--- src/rtl/rv0_pkg.sv ---
// Shared types and decode helpers for the rv0 core; this slice carries the LSU pieces.
package rv0_pkg;

  typedef enum logic [1:0] {IDLE, REQ, WAIT, WB} lsu_state_e;

  localparam logic [2:0] LSU_B  = 3'b000;
  localparam logic [2:0] LSU_H  = 3'b001;
  localparam logic [2:0] LSU_W  = 3'b010;
  localparam logic [2:0] LSU_D  = 3'b011;
  localparam logic [2:0] LSU_BU = 3'b100;
  localparam logic [2:0] LSU_HU = 3'b101;
  localparam logic [2:0] LSU_WU = 3'b110;

  localparam logic [6:0] OPC_LOAD  = 7'b0000011;
  localparam logic [6:0] OPC_STORE = 7'b0100011;

  function automatic logic [31:0] imm_i(input logic [31:0] insn);
    return {{20{insn[31]}}, insn[31:20]};
  endfunction

  function automatic logic [31:0] imm_s(input logic [31:0] insn);
    return {{20{insn[31]}}, insn[31:25], insn[11:7]};
  endfunction

  // Illegal width encodings share the misalignment trap so the IDU sees one failure path.
  function automatic logic lsu_bad_access(input logic [2:0] funct3, input logic is_st,
                                          input logic [2:0] ea_lo, input logic xlen64);
    logic legal;
    logic mis;
    if (is_st) legal = (funct3 == LSU_B) || (funct3 == LSU_H) || (funct3 == LSU_W) ||
                       (xlen64 && funct3 == LSU_D);
    else       legal = (funct3 == LSU_B) || (funct3 == LSU_H) || (funct3 == LSU_W) ||
                       (funct3 == LSU_BU) || (funct3 == LSU_HU) ||
                       (xlen64 && (funct3 == LSU_D || funct3 == LSU_WU));
    case (funct3[1:0])
      2'd0:    mis = 1'b0;
      2'd1:    mis = ea_lo[0];
      2'd2:    mis = |ea_lo[1:0];
      default: mis = |ea_lo;
    endcase
    return !legal || mis;
  endfunction

endpackage

--- src/rtl/rv_sbuf_if.sv ---
// Skid-buffer handshake between pipeline stages: source presents rdy plus payload, sink acks.
interface rv_sbuf_if #(
  parameter int XLEN = 32,
  parameter int FLEN = 32
);
  logic [31:0]     insn;
  logic [6:0]      opcode;
  logic [4:0]      rd;
  logic [XLEN-1:0] idata1;
  logic [XLEN-1:0] idata2;
  logic [FLEN-1:0] fdata1;
  logic            rdy;
  logic            ack;

  modport source (output insn, opcode, rd, idata1, idata2, fdata1, rdy, input ack);
  modport sink   (input insn, opcode, rd, idata1, idata2, fdata1, rdy, output ack);
endinterface

--- src/rtl/rv0_lsu_align.sv ---
// Byte-lane steering for the data bus: store shift/byte-enables and load extract/extend.
module rv0_lsu_align
  import rv0_pkg::*;
#(
  parameter int XLEN = 32,
  parameter int OFFW = $clog2(XLEN / 8)
) (
  input  logic [1:0]        st_size_i,
  input  logic [OFFW-1:0]   st_off_i,
  input  logic [XLEN-1:0]   st_data_i,
  output logic [XLEN/8-1:0] st_be_o,
  output logic [XLEN-1:0]   st_data_o,
  input  logic [2:0]        ld_funct3_i,
  input  logic [OFFW-1:0]   ld_off_i,
  input  logic [XLEN-1:0]   ld_rdata_i,
  output logic [XLEN-1:0]   ld_data_o
);
  localparam int BEW = XLEN / 8;

  logic [XLEN-1:0] ld_sh;

  assign st_data_o = st_data_i << {st_off_i, 3'b000};
  assign ld_sh     = ld_rdata_i >> {ld_off_i, 3'b000};

  always_comb begin
    case (st_size_i)
      2'd0:    st_be_o = BEW'(1) << st_off_i;
      2'd1:    st_be_o = BEW'(3) << st_off_i;
      2'd2:    st_be_o = BEW'(15) << st_off_i;
      default: st_be_o = '1;
    endcase
  end

  always_comb begin
    case (ld_funct3_i)
      LSU_B:   ld_data_o = {{(XLEN-8){ld_sh[7]}}, ld_sh[7:0]};
      LSU_H:   ld_data_o = {{(XLEN-16){ld_sh[15]}}, ld_sh[15:0]};
      LSU_W:   ld_data_o = XLEN'(signed'(ld_sh[31:0]));
      LSU_BU:  ld_data_o = XLEN'(ld_sh[7:0]);
      LSU_HU:  ld_data_o = XLEN'(ld_sh[15:0]);
      LSU_WU:  ld_data_o = XLEN'(ld_sh[31:0]);
      default: ld_data_o = ld_sh;
    endcase
  end

endmodule

--- src/rtl/rv0_lsu.sv ---
// Load/store unit: drains the IDU->MA skid buffer, runs one blocking data-memory access
// at a time and returns load data on the integer write-back port.
module rv0_lsu
  import rv0_pkg::*;
#(
  parameter int XLEN = 32,
  parameter int FLEN = 32
) (
  input  logic              clk_i,
  input  logic              rst_i,
  input  logic              lsu_flush_i,
  rv_sbuf_if.sink           idu_ma_sbuf_if,
  output logic              dmem_req_o,
  output logic              dmem_we_o,
  output logic [XLEN-1:0]   dmem_addr_o,
  output logic [XLEN/8-1:0] dmem_be_o,
  output logic [XLEN-1:0]   dmem_wdata_o,
  input  logic              dmem_gnt_i,
  input  logic              dmem_rvalid_i,
  input  logic [XLEN-1:0]   dmem_rdata_i,
  output logic [4:0]        rfi_waddr_o,
  output logic [XLEN-1:0]   rfi_wdata_o,
  output logic              rfi_we_o,
  output logic              lsu_exc_o,
  output logic              lsu_exc_st_o
);
  localparam int BEW  = XLEN / 8;
  localparam int OFFW = $clog2(BEW);
  localparam int unused_flen = FLEN;

  lsu_state_e      state_q;
  logic            req_q, we_q, st_q, exc_q, exc_st_q, rfi_we_q;
  logic [XLEN-1:0] addr_q, wdata_q, rfi_wdata_q;
  logic [BEW-1:0]  be_q;
  logic [2:0]      funct3_q;
  logic [OFFW-1:0] off_q;
  logic [4:0]      rd_q;

  logic            accept, is_st, bad, unused_sig;
  logic [2:0]      funct3;
  logic [31:0]     imm;
  logic [XLEN-1:0] ea, st_wdata, ld_data;
  logic [BEW-1:0]  st_be;

  assign idu_ma_sbuf_if.ack = (state_q == IDLE) && !lsu_flush_i && !rst_i;
  assign accept = idu_ma_sbuf_if.rdy && idu_ma_sbuf_if.ack;
  assign is_st  = idu_ma_sbuf_if.opcode == OPC_STORE;
  assign funct3 = idu_ma_sbuf_if.insn[14:12];
  // idata2 carries rs2 for stores, so the offset must come from the instruction word.
  assign imm    = is_st ? imm_s(idu_ma_sbuf_if.insn) : imm_i(idu_ma_sbuf_if.insn);
  assign ea     = idu_ma_sbuf_if.idata1 + XLEN'(signed'(imm));
  assign bad    = lsu_bad_access(funct3, is_st, ea[2:0], XLEN == 64);
  assign unused_sig = ^idu_ma_sbuf_if.fdata1;

  rv0_lsu_align #(.XLEN(XLEN), .OFFW(OFFW)) u_align (
    .st_size_i  (funct3[1:0]),
    .st_off_i   (ea[OFFW-1:0]),
    .st_data_i  (idu_ma_sbuf_if.idata2),
    .st_be_o    (st_be),
    .st_data_o  (st_wdata),
    .ld_funct3_i(funct3_q),
    .ld_off_i   (off_q),
    .ld_rdata_i (dmem_rdata_i),
    .ld_data_o  (ld_data)
  );

  always_ff @(posedge clk_i) begin
    if (rst_i) begin
      state_q     <= IDLE;
      req_q       <= 1'b0;
      we_q        <= 1'b0;
      st_q        <= 1'b0;
      exc_q       <= 1'b0;
      exc_st_q    <= 1'b0;
      rfi_we_q    <= 1'b0;
      addr_q      <= '0;
      wdata_q     <= '0;
      be_q        <= '0;
      rfi_wdata_q <= '0;
      funct3_q    <= '0;
      off_q       <= '0;
      rd_q        <= '0;
    end else begin
      rfi_we_q <= 1'b0;
      exc_q    <= 1'b0;
      exc_st_q <= 1'b0;
      case (state_q)
        IDLE: if (accept) begin
          rd_q     <= idu_ma_sbuf_if.rd;
          funct3_q <= funct3;
          st_q     <= is_st;
          off_q    <= ea[OFFW-1:0];
          if (bad) begin
            // Trapped loads still write back (zero) so the IDU reservation is released.
            exc_q       <= 1'b1;
            exc_st_q    <= is_st;
            rfi_we_q    <= !is_st && (idu_ma_sbuf_if.rd != 5'd0);
            rfi_wdata_q <= '0;
          end else begin
            req_q   <= 1'b1;
            we_q    <= is_st;
            addr_q  <= ea & ~XLEN'(BEW - 1);
            be_q    <= st_be;
            wdata_q <= st_wdata;
            state_q <= REQ;
          end
        end
        REQ: if (dmem_gnt_i) begin
          req_q   <= 1'b0;
          we_q    <= 1'b0;
          state_q <= WAIT;
        end
        WAIT: if (dmem_rvalid_i) begin
          if (st_q) state_q <= IDLE;
          else begin
            rfi_wdata_q <= ld_data;
            state_q     <= WB;
          end
        end
        WB: begin
          rfi_we_q <= rd_q != 5'd0;
          state_q  <= IDLE;
        end
        default: state_q <= IDLE;
      endcase
    end
  end

  assign dmem_req_o   = req_q;
  assign dmem_we_o    = we_q;
  assign dmem_addr_o  = addr_q;
  assign dmem_be_o    = be_q;
  assign dmem_wdata_o = wdata_q;
  assign rfi_waddr_o  = rd_q;
  assign rfi_wdata_o  = rfi_wdata_q;
  assign rfi_we_o     = rfi_we_q;
  assign lsu_exc_o    = exc_q;
  assign lsu_exc_st_o = exc_st_q;

endmodule

--- src/flat_wrapper.sv ---
// flat-port wrapper written by rule: the top's interface ports become plain ports
module rv0_lsu_flat import rv0_pkg::*;
#(
  parameter int XLEN = 32,
  parameter int FLEN = 32
)
  (clk_i, rst_i, lsu_flush_i, dmem_req_o, dmem_we_o, dmem_addr_o, dmem_be_o, dmem_wdata_o, dmem_gnt_i, dmem_rvalid_i, dmem_rdata_i, rfi_waddr_o, rfi_wdata_o, rfi_we_o, lsu_exc_o, lsu_exc_st_o, idu_ma_sbuf_if_insn, idu_ma_sbuf_if_opcode, idu_ma_sbuf_if_rd, idu_ma_sbuf_if_idata1, idu_ma_sbuf_if_idata2, idu_ma_sbuf_if_fdata1, idu_ma_sbuf_if_rdy, idu_ma_sbuf_if_ack);
  rv_sbuf_if #(.XLEN(XLEN), .FLEN(FLEN)) idu_ma_sbuf_if_i ();
  input  logic clk_i;
  input  logic rst_i;
  input  logic lsu_flush_i;
  output logic dmem_req_o;
  output logic dmem_we_o;
  output logic [XLEN-1:0] dmem_addr_o;
  output logic [XLEN/8-1:0] dmem_be_o;
  output logic [XLEN-1:0] dmem_wdata_o;
  input  logic dmem_gnt_i;
  input  logic dmem_rvalid_i;
  input  logic [XLEN-1:0] dmem_rdata_i;
  output logic [4:0] rfi_waddr_o;
  output logic [XLEN-1:0] rfi_wdata_o;
  output logic rfi_we_o;
  output logic lsu_exc_o;
  output logic lsu_exc_st_o;
  input wire logic [$bits(idu_ma_sbuf_if_i.insn)-1:0] idu_ma_sbuf_if_insn;
  input wire logic [$bits(idu_ma_sbuf_if_i.opcode)-1:0] idu_ma_sbuf_if_opcode;
  input wire logic [$bits(idu_ma_sbuf_if_i.rd)-1:0] idu_ma_sbuf_if_rd;
  input wire logic [$bits(idu_ma_sbuf_if_i.idata1)-1:0] idu_ma_sbuf_if_idata1;
  input wire logic [$bits(idu_ma_sbuf_if_i.idata2)-1:0] idu_ma_sbuf_if_idata2;
  input wire logic [$bits(idu_ma_sbuf_if_i.fdata1)-1:0] idu_ma_sbuf_if_fdata1;
  input wire logic [$bits(idu_ma_sbuf_if_i.rdy)-1:0] idu_ma_sbuf_if_rdy;
  output wire logic [$bits(idu_ma_sbuf_if_i.ack)-1:0] idu_ma_sbuf_if_ack;
  assign idu_ma_sbuf_if_i.insn = idu_ma_sbuf_if_insn;
  assign idu_ma_sbuf_if_i.opcode = idu_ma_sbuf_if_opcode;
  assign idu_ma_sbuf_if_i.rd = idu_ma_sbuf_if_rd;
  assign idu_ma_sbuf_if_i.idata1 = idu_ma_sbuf_if_idata1;
  assign idu_ma_sbuf_if_i.idata2 = idu_ma_sbuf_if_idata2;
  assign idu_ma_sbuf_if_i.fdata1 = idu_ma_sbuf_if_fdata1;
  assign idu_ma_sbuf_if_i.rdy = idu_ma_sbuf_if_rdy;
  assign idu_ma_sbuf_if_ack = idu_ma_sbuf_if_i.ack;
  rv0_lsu #(.XLEN(XLEN), .FLEN(FLEN)) u_core (.clk_i(clk_i), .rst_i(rst_i), .lsu_flush_i(lsu_flush_i), .idu_ma_sbuf_if(idu_ma_sbuf_if_i), .dmem_req_o(dmem_req_o), .dmem_we_o(dmem_we_o), .dmem_addr_o(dmem_addr_o), .dmem_be_o(dmem_be_o), .dmem_wdata_o(dmem_wdata_o), .dmem_gnt_i(dmem_gnt_i), .dmem_rvalid_i(dmem_rvalid_i), .dmem_rdata_i(dmem_rdata_i), .rfi_waddr_o(rfi_waddr_o), .rfi_wdata_o(rfi_wdata_o), .rfi_we_o(rfi_we_o), .lsu_exc_o(lsu_exc_o), .lsu_exc_st_o(lsu_exc_st_o));
endmodule
--- config.mk ---
export PLATFORM = ihp-sg13g2
export DESIGN_NAME = rv0_lsu_flat
export DESIGN_NICKNAME = d
export VERILOG_FILES = /design/src/rtl/rv0_pkg.sv /design/src/rtl/rv_sbuf_if.sv /design/src/rtl/rv0_lsu_align.sv /design/src/rtl/rv0_lsu.sv /design/src/flat_wrapper.sv
export SDC_FILE = /design/constraint.sdc
export NUM_CORES = 1
export LEC_CHECK = 0
export BUFFER_PORTS_ARGS = -buffer_cell sg13g2_buf_2
export CORE_MARGIN = 20
export CORE_UTILIZATION = 58
export DETAILED_ROUTE_END_ITERATION = 7
export PLACE_DENSITY = 0.95
export RECOVER_POWER = 25
export SLEW_MARGIN = 20
export SYNTH_ARGS = -nofsm -noshare
export SYNTH_HDL_FRONTEND = slang
export SYNTH_SLANG_ARGS = --single-unit
--- constraint.sdc ---
create_clock -name clk_i -period 3.3 [get_ports clk_i]
set_input_delay 0.33 -clock clk_i [delete_from_list [all_inputs] [get_ports clk_i]]
set_output_delay 0.33 -clock clk_i [all_outputs]
set_load 0.05 [all_outputs]
--- ihp-sg13g2_excerpts/config.mk ---
# Excerpt of ihp-sg13g2/config.mk
# The design's config.mk overrides what is set with ?=.
export DONT_USE_CELLS += \
sg13g2_lgcp_1 \
sg13g2_sighold \
sg13g2_slgcp_1 \
sg13g2_dfrbp_2
export IO_PLACER_V ?= Metal2
export IO_PLACER_H ?= Metal3
export CORE_MARGIN ?= 17.5
export PLACE_DENSITY ?= 0.65
export MIN_ROUTING_LAYER    ?= Metal2
export MAX_ROUTING_LAYER    ?= Metal5
--- ihp-sg13g2_excerpts/tech.lef ---
# Excerpt of ihp-sg13g2/lef/sg13g2_tech.lef
LAYER Metal2
  TYPE ROUTING ;
  DIRECTION VERTICAL ;
  PITCH 0.48 ;
  WIDTH 0.20 ;
END Metal2
LAYER Metal3
  TYPE ROUTING ;
  DIRECTION HORIZONTAL ;
  PITCH 0.42 ;
  WIDTH 0.20 ;
END Metal3
LAYER Metal4
  TYPE ROUTING ;
  DIRECTION VERTICAL ;
  PITCH 0.48 ;
  WIDTH 0.20 ;
END Metal4
LAYER Metal5
  TYPE ROUTING ;
  DIRECTION HORIZONTAL ;
  PITCH 0.42 ;
  WIDTH 0.20 ;
END Metal5
# Excerpt of ihp-sg13g2/lef/sg13g2_stdcell.lef
SITE CoreSite
  CLASS CORE ;
  SIZE 0.48 BY 3.78 ;
END CoreSite
--- ihp-sg13g2_excerpts/setRC.tcl ---
# Excerpt of ihp-sg13g2/setRC.tcl
# kohm/um and pF/um, for estimates until the routed wires are extracted.
set_layer_rc -layer Metal2 -resistance 2.53519E-03 -capacitance 1.69121E-04
set_layer_rc -layer Metal3 -resistance 1.54329E-03 -capacitance 1.82832E-04
set_layer_rc -layer Metal4 -resistance 6.31424E-04 -capacitance 1.66454E-04
set_layer_rc -layer Metal5 -resistance 6.84051E-04 -capacitance 8.57431E-05
set_wire_rc -signal -resistance 2.07259E-03 -capacitance 1.73072E-04
set_wire_rc -clock -resistance 2.48603E-03 -capacitance 1.44812E-04
--- ihp-sg13g2_excerpts/cells.lib ---
/* Excerpt of the cell library that the flow read, with its values unchanged. It holds, for a
   selection of cell families, the type with the most instances after synthesis of run 1. It also
   covers part of the worst setup path after synthesis of run 1. Some of that path's arcs have their
   delay table, with only the index points near the path's slews and loads. Further tables are
   examples, with their first few index points only. Everything else is left out. */
/* ihp-sg13g2/lib/sg13g2_stdcell_typ_1p20V_25C.lib */
library (sg13g2_stdcell_typ_1p20V_25C) {
  delay_model : table_lookup;
  capacitive_load_unit (1,pf);
  leakage_power_unit : "1pW";
  time_unit : "1ns";
  voltage_unit : "1V";
  nom_temperature : 25;
  nom_voltage : 1.2;
  operating_conditions (sg13g2_stdcell_typ_1p20V_25C) {
    process : 1;
    temperature : 25;
    voltage : 1.2;
  }
  power_lut_template (POWER_7x7ds1) {
    variable_1 : input_transition_time;
    variable_2 : total_output_net_capacitance;
  }
  lu_table_template (TIMING_DELAY_7x7ds1) {
    variable_1 : input_net_transition;
    variable_2 : total_output_net_capacitance;
  }
  power_lut_template (passive_POWER_7x1ds1) {
    variable_1 : input_transition_time;
  }
  cell (sg13g2_a21oi_1) {
    area : 9.072;
    cell_leakage_power : 114.477;
    pin (Y) {
      direction : "output";
      function : "!((A1*A2)+B1)";
      timing () {
        related_pin : "A2";
        timing_sense : negative_unate;
        timing_type : combinational;
        cell_rise (TIMING_DELAY_7x7ds1) {
          index_1 ("0.0186, 0.0966, 0.174");
          index_2 ("0.001, 0.0234");
          values ( \
            "0.0549455, 0.186451", \
            "0.0831245, 0.219637", \
            "0.100136, 0.247476" \
          );
        }
      }
      internal_power () {
        related_pin : "B1";
        rise_power (POWER_7x7ds1) {
          index_1 ("0.0186, 0.0966, 0.174");
          index_2 ("0.001, 0.0234");
          values ( \
            "0.00220478, 0.00264468", \
            "0.00214634, 0.00240001", \
            "0.00229774, 0.00232475" \
          );
        }
      }
    }
    pin (A1) {
      direction : "input";
      capacitance : 0.00301392;
      rise_capacitance : 0.00298592;
      fall_capacitance : 0.00304192;
    }
    pin (A2) {
      direction : "input";
      capacitance : 0.00304949;
      rise_capacitance : 0.00309582;
      fall_capacitance : 0.00300316;
    }
    pin (B1) {
      direction : "input";
      capacitance : 0.00287829;
      rise_capacitance : 0.0029488;
      fall_capacitance : 0.00280779;
    }
  }
  cell (sg13g2_buf_1) {
    area : 7.2576;
    cell_leakage_power : 110.317;
    pin (X) {
      direction : "output";
      function : "A";
      timing () {
        related_pin : "A";
        timing_sense : positive_unate;
        timing_type : combinational;
        cell_fall (TIMING_DELAY_7x7ds1) {
          index_1 ("0.0186, 0.0966, 0.174");
          index_2 ("0.001, 0.0234, 0.039");
          values ( \
            "0.0526983, 0.107891, 0.142774", \
            "0.0854813, 0.142136, 0.177085", \
            "0.105421, 0.163464, 0.198522" \
          );
        }
      }
    }
    pin (A) {
      direction : "input";
      capacitance : 0.00226339;
      rise_capacitance : 0.00229273;
      fall_capacitance : 0.00223405;
    }
  }
  cell (sg13g2_dfrbpq_1) {
    area : 48.9888;
    cell_leakage_power : 510.516;
    pin (Q) {
      direction : "output";
      function : "IQ";
    }
    pin (CLK) {
      direction : "input";
      capacitance : 0.00276968;
      rise_capacitance : 0.00296935;
      fall_capacitance : 0.00253673;
      internal_power () {
        rise_power (passive_POWER_7x1ds1) {
          index_1 ("0.0186, 0.0966");
          values ( \
            "0.0110468, 0.0106605" \
          );
        }
      }
    }
    pin (D) {
      direction : "input";
      capacitance : 0.00141962;
      rise_capacitance : 0.00140953;
      fall_capacitance : 0.00142972;
    }
    pin (RESET_B) {
      direction : "input";
      capacitance : 0.00508666;
      rise_capacitance : 0.00509659;
      fall_capacitance : 0.00507838;
    }
    ff (IQ,IQN) {
      clear : "RESET_B'";
      clocked_on : "CLK";
      next_state : "D";
    }
  }
  cell (sg13g2_nand2_1) {
    area : 7.2576;
    cell_leakage_power : 81.2456;
    pin (Y) {
      direction : "output";
      function : "!(A*B)";
      timing () {
        related_pin : "B";
        timing_sense : negative_unate;
        timing_type : combinational;
        cell_fall (TIMING_DELAY_7x7ds1) {
          index_1 ("0.3294, 0.6408, 1.263, 2.5074");
          index_2 ("0.0234, 0.039");
          values ( \
            "0.247586, 0.323694", \
            "0.327295, 0.421046", \
            "0.445147, 0.56843", \
            "0.606791, 0.781096" \
          );
        }
      }
    }
    pin (A) {
      direction : "input";
      capacitance : 0.00288593;
      rise_capacitance : 0.00292764;
      fall_capacitance : 0.00284422;
    }
    pin (B) {
      direction : "input";
      capacitance : 0.00297812;
      rise_capacitance : 0.00309603;
      fall_capacitance : 0.0028602;
    }
  }
  cell (sg13g2_nor4_1) {
    area : 10.8864;
    pin (Y) {
      direction : "output";
      function : "!(A+B+C+D)";
      timing () {
        related_pin : "C";
        timing_sense : negative_unate;
        timing_type : combinational;
        cell_rise (TIMING_DELAY_7x7ds1) {
          index_1 ("0.0186, 0.0966");
          index_2 ("0.0234, 0.039, 0.0648");
          values ( \
            "0.364548, 0.54786, 0.850522", \
            "0.390387, 0.574334, 0.877756" \
          );
        }
      }
    }
    pin (A) {
      direction : "input";
      capacitance : 0.00298675;
      rise_capacitance : 0.0029524;
      fall_capacitance : 0.00302109;
    }
    pin (B) {
      direction : "input";
      capacitance : 0.003003;
      rise_capacitance : 0.00299387;
      fall_capacitance : 0.00301212;
    }
    pin (C) {
      direction : "input";
      capacitance : 0.00297233;
      rise_capacitance : 0.00298617;
      fall_capacitance : 0.00295848;
    }
    pin (D) {
      direction : "input";
      capacitance : 0.00283259;
      rise_capacitance : 0.00292446;
      fall_capacitance : 0.00274073;
    }
  }
  cell (sg13g2_o21ai_1) {
    area : 9.072;
    cell_leakage_power : 126.64;
    pin (Y) {
      direction : "output";
      function : "!((A1+A2)*B1)";
      timing () {
        related_pin : "A2";
        timing_sense : negative_unate;
        timing_type : combinational;
        cell_fall (TIMING_DELAY_7x7ds1) {
          index_1 ("0.0966, 0.174, 0.3294, 0.6408");
          index_2 ("0.001, 0.0234");
          values ( \
            "0.0625656, 0.168741", \
            "0.0752713, 0.197652", \
            "0.0903018, 0.244209", \
            "0.105905, 0.314431" \
          );
        }
      }
    }
    pin (A1) {
      direction : "input";
      capacitance : 0.00337155;
      rise_capacitance : 0.00346418;
      fall_capacitance : 0.00327892;
    }
    pin (A2) {
      direction : "input";
      capacitance : 0.0033406;
      rise_capacitance : 0.00352754;
      fall_capacitance : 0.00315366;
    }
    pin (B1) {
      direction : "input";
      capacitance : 0.00320963;
      rise_capacitance : 0.00329962;
      fall_capacitance : 0.00311964;
    }
  }
  cell (sg13g2_or3_1) {
    area : 12.7008;
    pin (X) {
      direction : "output";
      function : "(A+B+C)";
      timing () {
        related_pin : "A";
        timing_sense : positive_unate;
        timing_type : combinational;
        cell_fall (TIMING_DELAY_7x7ds1) {
          index_1 ("0.0186, 0.0966");
          index_2 ("0.001, 0.0234");
          values ( \
            "0.132965, 0.207909", \
            "0.159973, 0.235072" \
          );
        }
      }
    }
    pin (A) {
      direction : "input";
      capacitance : 0.00259423;
      rise_capacitance : 0.00260481;
      fall_capacitance : 0.00258366;
    }
    pin (B) {
      direction : "input";
      capacitance : 0.00252763;
      rise_capacitance : 0.00256438;
      fall_capacitance : 0.00249088;
    }
    pin (C) {
      direction : "input";
      capacitance : 0.00240308;
      rise_capacitance : 0.00249939;
      fall_capacitance : 0.00230678;
    }
  }
}
Word level (Yosys, flattened, before mapping)
Index checks and enable logic that the tools add are counted.
Widths: inputs -> output; s select.
{"block": "totals", "regBits": 116, "latchBits": 0, "ramBits": 0, "rom_bits": 0, "input_bits": 178, "out_inout_bits": 111, "n_memories": 0}
{"block": "classes", "n_addsub": 1, "mul": 0, "n_div": 0, "n_lt_le_gt_ge": 0, "eq_ne": 19, "shifts": 5, "muxes": 27, "bitwise_logic": 3, "n_reduce_logical": 30}
{"operator": "$mux 32", "count": 4}
{"operator": "$pmux 32 s4", "count": 1}
{"operator": "$pmux 32 s2", "count": 1}
{"operator": "$add 32x32->32", "count": 1}
{"operator": "$shl 32x5->32", "count": 1}
{"operator": "$shr 32x5->32", "count": 1}
{"operator": "$eq 3x3->1 const B", "count": 4}
{"operator": "$pmux 4 s3", "count": 1}
{"operator": "$mux 2", "count": 5}
{"operator": "$reduce_bool 5->1", "count": 2}
{"operator": "$mux 1", "count": 9}
{"operator": "$ne 2x2->1 const B", "count": 4}
{"operator": "$pmux 2 s4", "count": 1}
{"operator": "$reduce_and 4->1", "count": 2}
{"operator": "$eq 7x6->1 const B", "count": 1}
{"operator": "$eq 2x2->1 const B", "count": 3}
{"operator": "$eq 3x1->1 const B", "count": 2}
{"operator": "$logic_not 3->1", "count": 2}
{"operator": "$pmux 1 s2", "count": 3}
{"operator": "$reduce_or 3->1", "count": 2}
{"operator": "$logic_or 1x1->1", "count": 5}
{"operator": "$mux 5", "count": 1}
{"operator": "$reduce_and 5->1", "count": 1}
{"operator": "$eq 2x1->1 const B", "count": 2}
{"operator": "other kinds (15)", "count": 26}

Depth between registers and ports, before layout
Gate-level depths: netlist of run 1.
{"block": "depth", "depth_word": 11, "mapped_depth": 14, "mapped_depth_nobuf": 9}

Cells and area by module
From an unflattened synthesis of run 1, not the netlist that was laid out.
{"block": "hier_totals", "hier_cells": 1118, "area_unflattened_um2": 15459.7}
{"module": "rv0_lsu", "n_inst": 1, "cells_each": 909, "area_each_um2": 13137.6, "seq_area_each_um2": 5682.7}
{"module": "rv0_lsu_align", "n_inst": 1, "cells_each": 209, "area_each_um2": 2322.1, "seq_area_each_um2": 0.0}

Worst setup path after synthesis of run 1
OpenSTA, ideal clock, no wires.
{"block": "synth_path", "path_type": "input to register", "start": "input rst_i", "end": "register u_core.rfi_wdata_q[27], in the netlist u_core.rfi_wdata_o[27]", "setup_ns": 0.126, "t_arrival_ns": 2.279, "path_slack_ns": 0.895, "stages": 9, "path_buffers": 3, "cell_sequence": "buf_1 > nor4_1 > nand2_1 > a221oi_1 > o21ai_1 > buf_4 > buf_4 > or3_1 > a21oi_1"}
{"block": "synth_between", "elab_chain_len": 5}
{"element": "start: declaration", "line": "flat_wrapper.sv:10", "text": "input logic rst_i;"}
{"element": "$logic_not 1->1", "line": "rv0_lsu.sv:45", "text": "assign idu_ma_sbuf_if.ack = (state_q == IDLE) && !lsu_flush_i && !rst_i;"}
{"element": "$logic_and 1x1->1", "line": "rv0_lsu.sv:45"}
{"element": "named net idu_ma_sbuf_if_ack", "line": "flat_wrapper.sv:32", "text": "output wire logic [$bits(idu_ma_sbuf_if_i.ack)-1:0] idu_ma_sbuf_if_ack;"}
{"element": "$logic_and 1x1->1", "line": "rv0_lsu.sv:46", "text": "assign accept = idu_ma_sbuf_if.rdy && idu_ma_sbuf_if.ack;"}
{"element": "$ne 2x1->1 (no source line)"}
{"element": "$reduce_and 5->1 (no source line)"}
{"element": "end signal: assignment", "line": "rv0_lsu.sv:116", "text": "rfi_wdata_q <= ld_data;"}
{"element": "end: declaration", "line": "rv0_lsu.sv:33", "text": "logic [XLEN-1:0] addr_q, wdata_q, rfi_wdata_q;"}
The timed path passes the listed nets, and every way through them passes these cells.
A chain may end at the register's enable or synchronous reset.

Worst setup path in the final report of run 1
{"block": "layout_path", "start": "input idu_ma_sbuf_if_opcode[6]", "end": "register u_core.wdata_q[30], in the netlist u_core.dmem_wdata_o[30]"}
{"block": "layout_between", "elab_chain_len": 8, "elab_cells_between_ends": 12, "classes_between": "1 x add/sub; 1 x eq/ne; 1 x shift; 3 x mux; 1 x bitwise; 5 x reduce/logical"}
{"element": "start: declaration", "line": "flat_wrapper.sv:26", "text": "input wire logic [$bits(idu_ma_sbuf_if_i.opcode)-1:0] idu_ma_sbuf_if_opcode;"}
{"element": "$eq 7x6->1 *", "line": "rv0_lsu.sv:47", "text": "assign is_st = idu_ma_sbuf_if.opcode == OPC_STORE;"}
{"element": "$mux 5", "line": "rv0_lsu.sv:50", "text": "assign imm = is_st ? imm_s(idu_ma_sbuf_if.insn) : imm_i(idu_ma_sbuf_if.insn);"}
{"element": "$add 32x32->32", "line": "rv0_lsu.sv:51", "text": "assign ea = idu_ma_sbuf_if.idata1 + XLEN'(signed'(imm));"}
{"element": "$reduce_or 3->1 / $reduce_or 2->1 (equally long branches)", "line": "rv0_pkg.sv:39, rv0_pkg.sv:38"}
{"element": "$pmux 1 s3", "line": "rv0_pkg.sv:35", "text": "case (funct3[1:0])"}
{"element": "$logic_or 1x1->1", "line": "rv0_pkg.sv:41", "text": "return !legal || mis;"}
{"element": "$not 1->1 (no source line)"}
{"element": "$reduce_and 3->1 (no source line)"}
{"element": "end signal: assignment", "line": "rv0_lsu.sv:104", "text": "wdata_q <= st_wdata;"}
{"element": "end: declaration", "line": "rv0_lsu.sv:33"}
Every way passes the cells marked *; elsewhere a longest branch is shown, timed or not.

The excerpt's cells in the synthesized netlist of run 1
{"cell": "nand2_1", "count": 152, "total_area_um2": 1103.2}
{"cell": "a21oi_1", "count": 124, "total_area_um2": 1124.9}
{"cell": "dfrbpq_1", "count": 116, "total_area_um2": 5682.7}
{"cell": "o21ai_1", "count": 82, "total_area_um2": 743.9}
{"cell": "buf_1", "count": 73, "total_area_um2": 529.8}
{"cell": "or3_1", "count": 19, "total_area_um2": 241.3}
{"cell": "nor4_1", "count": 13, "total_area_um2": 141.5}
{"cell": "other types (24)", "count": 480, "total_area_um2": 5233.9}
{"cell": "total", "count": 1059, "total_area_um2": 14801.2}

Cell delays on the worst setup path before layout of run 1
OpenSTA, ideal clock, no wires.
{"block": "synth_path_start", "path_type": "input to register", "port_arrival_ns": 0.3300}
{"cell": "buf_1", "pins": "A to X", "edges": "fall to fall", "input_transition_ns": 0.0000, "fanout": 8, "output_load_pF": 0.0211, "cell_delay_ns": 0.0942, "t_out_ns": 0.4242}
{"cell": "nor4_1", "pins": "C to Y", "edges": "fall to rise", "input_transition_ns": 0.0730, "fanout": 3, "output_load_pF": 0.0557, "cell_delay_ns": 0.7624, "t_out_ns": 1.1866}
{"cell": "nand2_1", "pins": "B to Y", "edges": "rise to fall", "input_transition_ns": 0.9603, "fanout": 8, "output_load_pF": 0.0239, "cell_delay_ns": 0.3915, "t_out_ns": 1.5780}
{"cell": "a221oi_1", "pins": "C1 to Y", "edges": "fall to rise", "input_transition_ns": 0.2803, "fanout": 4, "output_load_pF": 0.0106, "cell_delay_ns": 0.2170, "t_out_ns": 1.7950}
{"cell": "o21ai_1", "pins": "A2 to Y", "edges": "rise to fall", "input_transition_ns": 0.2012, "fanout": 1, "output_load_pF": 0.0036, "cell_delay_ns": 0.0924, "t_out_ns": 1.8875}
{"cell": "buf_4", "pins": "A to X", "edges": "fall to fall", "input_transition_ns": 0.0542, "fanout": 10, "output_load_pF": 0.0261, "cell_delay_ns": 0.0970, "t_out_ns": 1.9845}
{"cell": "buf_4", "pins": "A to X", "edges": "fall to fall", "input_transition_ns": 0.0357, "fanout": 10, "output_load_pF": 0.0235, "cell_delay_ns": 0.0863, "t_out_ns": 2.0708}
{"cell": "or3_1", "pins": "A to X", "edges": "fall to fall", "input_transition_ns": 0.0333, "fanout": 1, "output_load_pF": 0.0030, "cell_delay_ns": 0.1448, "t_out_ns": 2.2155}
{"cell": "a21oi_1", "pins": "A2 to Y", "edges": "fall to rise", "input_transition_ns": 0.0347, "fanout": 1, "output_load_pF": 0.0014, "cell_delay_ns": 0.0632, "t_out_ns": 2.2787}
{"block": "synth_path_end", "t_arrival_ns": 2.2787, "required_ns": 3.1738, "path_slack_ns": 0.8951}

==> results of run 1 <==
==> worst reg2reg max path, stage delays in order, from the launching register on <==
cell      delay, ns
dfrbpq_1       0.23
nor4_1         0.30
nand2_1        0.28
a221oi_1       0.33
o21ai_1        0.31
buf_1          0.19
nand3b_1       0.17
a21oi_1        0.13
==> cell usage after synthesis <==
| library cell | n | area share, % |
|---|---|---|
| nor2_1 | 70 | 3.4 |
| nand4_1 | 7 | 0.51 |
| or4_1 | 20 | 2.0 |
| tiehi | 1 | 0.049 |
| buf_2 | 19 | 1.2 |
| nor3_1 | 24 | 1.5 |
| nand2b_1 | 16 | 0.98 |
| xor2_1 | 14 | 1.4 |
| buf_4 | 7 | 0.69 |
| inv_1 | 25 | 0.92 |
| and3_1 | 6 | 0.51 |
| a22oi_1 | 18 | 1.3 |
| and2_1 | 11 | 0.67 |
| buf_8 | 1 | 0.16 |
| nand3b_1 | 31 | 2.7 |
| nand3_1 | 72 | 4.4 |
| a21o_1 | 8 | 0.69 |
| dfrbpq_1 | 116 | 38 |
| o21ai_1 | 82 | 5.0 |
| nor4_1 | 13 | 0.96 |
| buf_1 | 73 | 3.6 |
| xnor2_1 | 17 | 1.7 |
| nor2b_1 | 23 | 1.4 |
| or3_1 | 19 | 1.6 |
| tielo | 1 | 0.049 |
| a221oi_1 | 19 | 1.9 |
| or2_1 | 17 | 1.0 |
| and4_1 | 6 | 0.59 |
| nand2_1 | 152 | 7.5 |
| mux2_1 | 47 | 5.8 |
| a21oi_1 | 124 | 7.6 |
==> sequential cells by signal, summed over array words and instances, names as in the netlist, 2 cells and up <==
name	flops
u_core.dmem_addr_o	30
u_core.dmem_be_o	4
u_core.dmem_wdata_o	32
u_core.funct3_q	3
u_core.off_q	2
u_core.rfi_waddr_o	5
u_core.rfi_wdata_o	32
u_core.state_q	2
==> report_power, final <==
| group | internal [uW] | switching (uW) |
|---|---|---|
| clock network | 1450 | 594 |
| logic | 199 | 346 |
| registers | 1950 | 14.6 |
| total | 3600 | 955 |
==> per-stage QoR <==
step                      utilization [%]  setup slack [ns]  cell area, um2  cells  power [uW]
after floorplan                         -             0.895           15600   1175        2350
after global placement               71.6             0.521           17700   1408        2500
after detailed placement             71.6             0.461           17700   1408        2510
after CTS                            77.9             0.790           19200   1469        4550
after global routing                 77.5             0.523           19100   1469        4680
final                                77.5             0.776           19100   1469        4550
==> per-layer routing <==
metal / vias up / GRT usage (%) / share of wire, %
Metal5: - / 0 / 0.069
Metal4: 6 / 0.719 / 6.6
Metal2: 4145 / 35.0 / 53
Metal1: 4486 / - / -
Metal3: 422 / 18.0 / 40
==> worst paths after layout <==
path | endpoint | startpoint | depth (start not counted) | slack (ns)
setup / recovery | u_core.dmem_wdata_o[30]$_SDFFE_PP0P_ | idu_ma_sbuf_if_opcode[6] | 12 | 0.78
hold / removal | u_core.dmem_we_o$_SDFFE_PP0P_ | rst_i | 2 | 0.11
setup reg to reg | u_core.rfi_wdata_o[22]$_SDFFE_PP0P_ | u_core.state_q[0]$_SDFFE_PP0P_ | 7 | 1.22
hold reg to reg | u_core.dmem_addr_o[13]$_SDFFE_PP0P_ | u_core.dmem_addr_o[13]$_SDFFE_PP0P_ | 2 | 0.29
==> layout make-up <==
class                           count  area, um2
Clock inverter                     12       65.3
Tie cell                          118        856
Fill cell                        1077       5560
Sequential cell                   116       5680
Clock buffer                       49       1500
Multi-Input combinational cell    816       8140
Timing Repair Buffer              333       2760
Inverter                           25        136
==> logic make-up after synthesis <==
| group | share of synthesized area (%) |
|---|---|
| flip-flops | 38.4 |
| multiplexers | 5.76 |
| AO/OA/AOI/OAI | 16.5 |
| XOR/XNOR | 3.04 |
| other | 0.0981 |
| buffers and inverters | 6.51 |
| AND/OR/NAND/NOR | 29.7 |
==> metrics.md, run 1 <==
| Metric | Value |
|---|---|
| Outcome | `finished with violations` |
| Failing checks | `fanout limit` |
| Sink Count | `between 100 and 150` |
| First-pass GRT wire length | `59500 um` |
| Postcts setup bufs | `0` |
| Synthesized area | `approximately 15000 um2` |
| CTS Buffer Depth | `3` |
| Worst ir drop on vdd | `between 10 and 15 mV` |
| Worst EP arrival | `2.75 ns` |
| Crit path top cell by count | `buf_1` |
| Final ANT Viol Nets | `0` |
| Period utilization | `about three quarters` |
| Number of port buffers | `242` |
| Critical path's top delay family | `buffers and inverters` |
| RSZ-0062 raised after global routing | `false` |
| Count of cell types in the netlist | `31` |
| Crit-path slowest cell | `xor2_1` |
| FMAX | `396 MHz` |
| Most common cell after layout, fill and taps aside | `buf_2` |
| Yosys Warn Count | `1` |
| Crit path buf inv count | `4` |
| Tightest Pin Transition | `0.527 ns` |
| Worst-path cell chain | `buf_2 -> or3_1 -> or3_1 -> mux2_1 -> xor2_1 -> a221oi_1 -> a22oi_1 -> buf_1 -> buf_1 -> buf_1 -> nand2_1 -> a21oi_1` |
| Drt wl/cell | `26.7 um` |
| ANT cells | `0` |
| Max-fanout violation count | `1` |
| Leak | `~0.48 uW` |
| Mean Syn Cell Area | `~14 um2` |
| DRT iter0 DRCs | `776` |
| Tap Cells | `0` |
| Register bit count reported by yosys | `116` |
| Sequential cell area fraction in the yosys report | `a little under two fifths` |
| Clk Latency, worst-skew pair | `0.37 ns` |
| Mapped Cells | `around 1100` |
| Clk slew on worst S/H paths | `0.02 ns` |
| Detailed placer's ending HPWL | `approximately 31000 um` |
| Clock Tree Root | `buf_8` |
| Starting density of the core | `59.9%` |
| Die width | `around 200 um` |
| Worst hold slack | `about 0.11 ns` |
| Max Cap Viol | `0` |
| Power density over the cells | `238 nW/um2` |
| Worst Path Max Fanout | `8` |
| Final max-slew violation count | `0` |
| Routed Metal2 length | `about 21000 um` |
| Core Box Area | `24700 um2` |
| Area delta synth->final | `29.3%` |
| Vias in the first global route | `a little under 9000` |
| Worst clock skew | `around 0.016 ns` |
| Routability Congestion | `0.566` |
| Final setup vio count | `0` |
| Hold crit path type | `in -> reg` |
| Routed vias/inst | `6.17` |
| Fin Setup TNS | `0 ns` |
| Maximum level of the CTS H-tree | `5` |
| Metal4 routed WL | `approximately 2600 um` |
| CTS tree | `done` |
| First-pass DRT Iterations | `4` |
| Layout Nets | `between 1500 and 2000` |
| Min Tclk post-route | `between 2 and 3 ns` |
| Most frequent cells in the layout | `buf_2, nand2_1, buf_1, a21oi_1` |
| Die Area | `roughly 40000 um2` |
| Rows | `between 40 and 50` |
| Critical Path Start Type | `input pin` |
| Antenna violations before repair | `0` |
| Hold Vio Cnt, Final | `0` |
| Routed wl Metal3 | `between 15000 and 20000 um` |
| DRC errors left | `0` |
| GRT overflow | `0` |
| CTS Hold Bufs | `0` |
| CP Data Required Time | `between 3 and 4 ns` |
| Vias | `approximately 9100` |
| Gates resized, CTS repair | `0` |
| Routed wire length | `around 40000 um` |
| Pin count of the biggest net entering global routing | `17` |
| CP peak stage delay | `roughly 0.39 ns` |
| Gr usage total | `between 10% and 20%` |
| WS Path Type | `in -> reg` |
| Die Ht | `about 200 um` |
| IO Pins | `289` |
| Clock buffer count from CTS | `49` |
| Crit end category | `register` |
| Relative slew margins | `79.0%` |
| Share of layout cells above drive strength 1 | `16.1%` |
No activity file was read; power rests on OpenSTA's default activity.
==> run 2, diff against run 1 <==
--- a/config.mk
+++ b/config.mk
@@ -7,9 +7,9 @@
 export LEC_CHECK = 0
 export BUFFER_PORTS_ARGS = -buffer_cell sg13g2_buf_2
 export CORE_MARGIN = 20
-export CORE_UTILIZATION = 58
+export CORE_UTILIZATION = 48
 export DETAILED_ROUTE_END_ITERATION = 7
-export PLACE_DENSITY = 0.95
+export PLACE_DENSITY = 0.88
 export RECOVER_POWER = 25
 export SLEW_MARGIN = 20
 export SYNTH_ARGS = -nofsm -noshare
==> constraint.sdc (replaced) <==
create_clock -name clk_i -period 2.2 [get_ports clk_i]
set_input_delay 0.22 -clock clk_i [delete_from_list [all_inputs] [get_ports clk_i]]
set_output_delay 0.22 -clock clk_i [all_outputs]
set_load 0.05 [all_outputs]
==> run 2 against run 1 <==
- the flow still finishes with violations (fanout limit)
- cell area up 2.1%
- total power up 51%
- sequential power up 50%
==> metrics.md, run 2 (synthesis gave the netlist of run 1 again) <==
| Metric | Value |
|---|---|
| Power density over the cells | `roughly 350 nW/um2` |
| Die width | `~220 um` |
| Worst clock skew | `approximately 0.008 ns` |
| Clk Latency, worst-skew pair | `~0.37 ns` |
| Antenna violations before repair | `0` |
| Worst-path cell chain | `buf_2 -> or3_1 -> or3_1 -> mux2_1 -> xnor2_1 -> mux2_1 -> buf_1 -> a22oi_1 -> buf_8 -> buf_16 -> buf_1 -> buf_2 -> nand3_1 -> nand4_1` |
| Final ANT Viol Nets | `0` |
| Sequential power share | `a little over two fifths` |
| Post-DP Area | `~18000 um2` |
| IO Pins | `between 200 and 300` |
| Max Cap Viol | `0` |
| Leak | `about 0.76 uW` |
| First-pass DRT Iterations | `5` |
| GRT overflow | `0` |
| CTS tree | `done` |
| ANT cells | `0` |
| Critical path's top delay family | `buffers and inverters` |
| Die Area | `roughly 46000 um2` |
| FILL cells | `~1500` |
| Worst Path Max Fanout | `8` |
| DRC errors left | `0` |
| CP Data Required Time | `between 2 and 2.5 ns` |
| Routability Congestion | `between 0.5 and 0.6` |
| Logic pwr share | `12.5%` |
| WS Path Type | `in -> reg` |
| Rows | `45` |
| Pint | `roughly 5400 uW` |
| Hold crit path type | `in -> reg` |
| RSZ-0062 raised after global routing | `false` |
| Critical Path Start Type | `input pin` |
| Clk slew on worst S/H paths | `roughly 0.020 ns` |
| Layout Utilization | `around two thirds` |
| Worst hold slack | `between 0.02 and 0.03 ns` |
| Routed wire length | `slightly below 40000 um` |
| Clock Tree Root | `buf_8` |
| Gates resized, CTS repair | `0` |
| Area delta synth->final | `32.1%` |
| Postcts setup bufs | `0` |
| Crit path buf inv count | `6` |
| Sink Count | `116` |
| Most common cell after layout, fill and taps aside | `buf_2` |
| Vias in the first global route | `about 8900` |
| Max-fanout violation count | `1` |
| Detailed placer's ending HPWL | `32300 um` |
| First-pass GRT wire length | `59700 um` |
| Die Ht | `approximately 220 um` |
| Min Tclk post-route | `around 2 ns` |
| Maximum level of the CTS H-tree | `5` |
| CTS Hold Bufs | `0` |
| Clock power share | `between 40 and 50%` |
| Final max-slew violation count | `0` |
| Finished Cell Area | `19500 um2` |
| Pin count of the biggest net entering global routing | `17` |
| Crit-path slowest cell | `or3_1` |
| Worst EP arrival | `2.20 ns` |
| Worst ir drop on vdd | `~14 mV` |
| Final setup vio count | `0` |
| Starting density of the core | `approximately half` |
| Core Box Area | `29800 um2` |
| Layout Nets | `~1700` |
| Tap Cells | `0` |
| Number of port buffers | `approximately 240` |
| CP peak stage delay | `around 0.20 ns` |
| DRT iter0 DRCs | `approximately 580` |
| Relative slew margins | `between 80% and 90%` |
| Most frequent cells in the layout | `buf_2, buf_1, nand2_1, a21oi_1` |
| FMAX | `between 500 and 600 MHz` |
| Period utilization | `roughly 90%` |
| Failing checks | `fanout limit` |
| Switching Power | `around 1400 uW` |
| Outcome | `finished with violations` |
| CTS Buffer Depth | `3` |
| Routed vias/inst | `roughly 6` |
| Vias | `a little over 9000` |
| Share of layout cells above drive strength 1 | `between 15 and 20%` |
| Switching Share | `a little over a fifth` |
| Hold Vio Cnt, Final | `0` |
| Crit end category | `register` |
| Tightest Pin Transition | `0.466 ns` |
| Drt wl/cell | `between 20 and 30 um` |
| Clock buffer count from CTS | `a little under 50` |
| Gr usage total | `11.2%` |
[run 2: cell types whose count changed in the layout (fill, tap and decap cells not counted)]
cell	previous run	this run
buf_2	187	203
nor4_1	13	12
nor4_2	0	1
buf_8	33	38
buf_1	146	154
buf_4	0	2
buf_16	16	17
[run 2: through the flow]
stage               power, uW  setup WS [ns]  TNS [ns]  std cells
floorplan                3520          0.312         0       1175
global placement         3790         0.0297         0       1439
detailed placement       3810        -0.0734    -0.685       1440
CTS                      6870          0.290         0       1501
global route             7080          0.113         0       1501
finish                   6850          0.243         0       1501
[run 2: layer usage]
metal	vias up	routed length [um]	part of all wire, %	track usage, %
Metal5	-	12	0.030	0
Metal4	2	2630	6.6	1.08
Metal3	415	16700	42	16.6
Metal2	4089	20400	51	28.4
Metal1	4550	-	-	-
[run 2: power groups by stage]
| stage | Clock, uW | Sequential (uW) | Combinational [uW] |
|---|---|---|---|
| after floorplan | 0 | 3040 | 485 |
| after global placement | 0 | 2970 | 820 |
| after detailed placement | 0 | 2970 | 838 |
| after CTS | 3070 | 2950 | 845 |
| after global routing | 3190 | 2950 | 930 |
| final | 3050 | 2950 | 857 |
[run 2: layout make-up]
cell class	count	area [um2]	share of cell area (%)
clock buffers	49	1500	7.69
clock inverters	12	65.3	0.334
inverters	25	136	0.696
multi-input cells	816	8150	41.7
flip-flops and latches	116	5680	29.1
tie cells	118	856	4.38
repair buffers	365	3150	16.1
[run 2: worst reg2reg max path, delay by kind of cell (launching register included)]
family                 cells  stage delay (ns)
AO/OA/AOI/OAI              4             0.43
buffers and inverters      1             0.10
flip-flops                 1             0.22
AND/OR/NAND/NOR            4             0.92
[run 2: final timing paths]
kind,slack (ns),from,to,cells after the start
setup / recovery,0.24,idu_ma_sbuf_if_opcode[6],u_core.dmem_addr_o[22]$_SDFFE_PP0P_,14
hold / removal,0.03,idu_ma_sbuf_if_rd[1],u_core.rfi_waddr_o[1]$_SDFFE_PP0P_,3
setup reg to reg,0.39,u_core.off_q[1]$_SDFFE_PP0P_,u_core.rfi_wdata_o[26]$_SDFFE_PP0P_,9
hold reg to reg,0.29,u_core.dmem_addr_o[15]$_SDFFE_PP0P_,u_core.dmem_addr_o[15]$_SDFFE_PP0P_,2
==> run 3, diff against run 2 <==
--- a/config.mk
+++ b/config.mk
@@ -9,7 +9,7 @@
 export CORE_MARGIN = 20
 export CORE_UTILIZATION = 48
 export DETAILED_ROUTE_END_ITERATION = 7
-export PLACE_DENSITY = 0.88
+export PLACE_DENSITY = 0.81
 export RECOVER_POWER = 25
 export SLEW_MARGIN = 20
 export SYNTH_ARGS = -nofsm -noshare
==> run 3 against run 2 <==
- the flow still finishes with violations (fanout limit)
- sequential power about the same
- register-to-register slack improved by 0.03 ns
- die area unchanged
- cell area increased by 0.27%
- clock skew decreased by 0.0021 ns
- sequential share of layout area decreased by 0.078 points
- cell count increased by 0.13%
- via count decreased by 1.5%
- non-clock buffer count increased by 2
==> metrics.md, run 3 (synthesis gave the netlist of run 1 again) <==
| Metric | Value |
|---|---|
| Outcome | `finished with violations` |
| Failing checks | `fanout limit` |
| Routed wire length | `slightly below 40000 um` |
| Metal4 Use GR | `less than 1%` |
| Crit end category | `register` |
| Metal4 routed WL | `around 2100 um` |
| Gr usage total | `around 11%` |
| Max-fanout violation count | `1` |
| Final max-slew violation count | `0` |
| Die Area | `~46000 um2` |
| Detailed placer's ending HPWL | `around 32000 um` |
| Most frequent cells in the layout | `buf_2, nand2_1, buf_1, a21oi_1` |
| IO Pins | `between 200 and 300` |
| Hold crit path type | `in -> reg` |
| Period utilization | `between 80 and 90%` |
| FMAX | `around 550 MHz` |
| Drt wl/cell | `26.4 um` |
| Share of layout cells above drive strength 1 | `around 18%` |
| WS Path Type | `in -> reg` |
| Fin Setup TNS | `0 ns` |
| Routed wl Metal3 | `around 17000 um` |
| First-pass GRT wire length | `between 60000 and 70000 um` |
| Sink Count | `116` |
| Most Used Layer, Global Route | `Metal2` |
| Worst hold slack | `~0.031 ns` |
| Relative slew margins | `80.9%` |
| Postcts setup bufs | `0` |
| GR Util Metal3 | `about 17%` |
| Routability Congestion | `~0.56` |
| Clk Latency, worst-skew pair | `between 0.3 and 0.4 ns` |
| Worst ir drop on vdd | `5.73 mV` |
| Max Cap Viol | `0` |
| Hold Vio Cnt, Final | `0` |
| DRC errors left | `0` |
| Clk slew on worst S/H paths | `about 0.020 ns` |
| Starting density of the core | `49.7%` |
| RSZ-0062 raised after global routing | `false` |
| Die width | `approximately 220 um` |
| Worst EP arrival | `between 2 and 2.5 ns` |
| Number of port buffers | `~240` |
| Worst Path Max Fanout | `7` |
| Final setup vio count | `0` |
| Power density over the cells | `350 nW/um2` |
| Vias in the first global route | `~9000` |
| Layout Utilization | `approximately 66%` |
| Pin count of the biggest net entering global routing | `17` |
| Gates resized, CTS repair | `0` |
| Routed Metal2 length | `20900 um` |
| Min Tclk post-route | `1.81 ns` |
| Placed cells | `roughly 1400` |
| CTS Hold Bufs | `2` |
| CTS tree | `done` |
| Maximum level of the CTS H-tree | `5` |
| Vias | `8918` |
| Antenna violations before repair | `0` |
| Layout Cells excl Fill | `roughly 1500` |
| Clock Tree Root | `buf_8` |
| Area delta synth->final | `32.4%` |
| Critical Path Start Type | `input pin` |
| Die Ht | `between 200 and 250 um` |
| CP Data Required Time | `roughly 2.4 ns` |
| Tap Cells | `0` |
| Final ANT Viol Nets | `0` |
| Metal2 GRT Util | `28.8%` |
| First-pass DRT Iterations | `5` |
| DRT iter0 DRCs | `686` |
| Clock buffer count from CTS | `49` |
| ANT cells | `0` |
| Routed vias/inst | `a little under 6` |
| Overall Power | `approximately 6900 uW` |
| GRT overflow | `0` |
| Leak | `approximately 0.74 uW` |
| Rows | `45` |
| Most common cell after layout, fill and taps aside | `buf_2` |
| Tightest Pin Transition | `about 0.48 ns` |
| Worst clock skew | `0.00576 ns` |
| Layout Nets | `1671` |
| Core Box Area | `around 30000 um2` |
| CTS Buffer Depth | `3` |
[run 3: final cells by class]
type,count,area (um2)
fillers,1596,10200
multi-input cells,816,8150
flip-flops and latches,116,5680
repair buffers,367,3200
clock buffers,49,1500
tie cells,118,856
inverters,25,136
clock inverters,12,65.3
[run 3: worst paths after layout]
check	depth (start not counted)	start	slack [ns]	endpoint
setup reg to reg	9	u_core.off_q[1]$_SDFFE_PP0P_	0.42	u_core.rfi_wdata_o[28]$_SDFFE_PP0P_
hold reg to reg	2	u_core.rfi_wdata_o[21]$_SDFFE_PP0P_	0.29	u_core.rfi_wdata_o[21]$_SDFFE_PP0P_
setup / recovery	14	idu_ma_sbuf_if_opcode[6]	0.39	u_core.dmem_addr_o[31]$_SDFFE_PP0P_
hold / removal	3	idu_ma_sbuf_if_rd[1]	0.03	u_core.rfi_waddr_o[1]$_SDFFE_PP0P_
[run 3: critical path, cell delays in order]
cell and delay [ns]:
buf_2 0.06, or3_1 0.16, or3_1 0.19, buf_1 0.17
buf_1 0.15, nand4_1 0.08, nand4_1 0.14, nor3_1 0.15
a221oi_1 0.14, buf_8 0.12, buf_1 0.09, a221oi_1 0.15
and4_1 0.17, a22oi_1 0.07
[run 3: report_power, final]
group          internal (uW)  switching (uW)  total (uW)
Combinational            330             527         857
Clock                   2170             880        3050
Sequential              2930            21.5        2950
[run 3: metal layers]
metal / share of wire [%] / vias up
Metal3: 42 / 319
Metal4: 5.2 / 4
Metal5: 0.020 / -
Metal1: - / 4558
Metal2: 53 / 4037
[run 3: per-stage QoR]
stage | setup slack, ns | cell area, um2
after floorplan | 0.312 | 15700
final | 0.389 | 19600
after global placement | 0.0893 | 18100
after CTS | 0.412 | 19700
after global routing | 0.230 | 19600
after detailed placement | 0.0334 | 18100
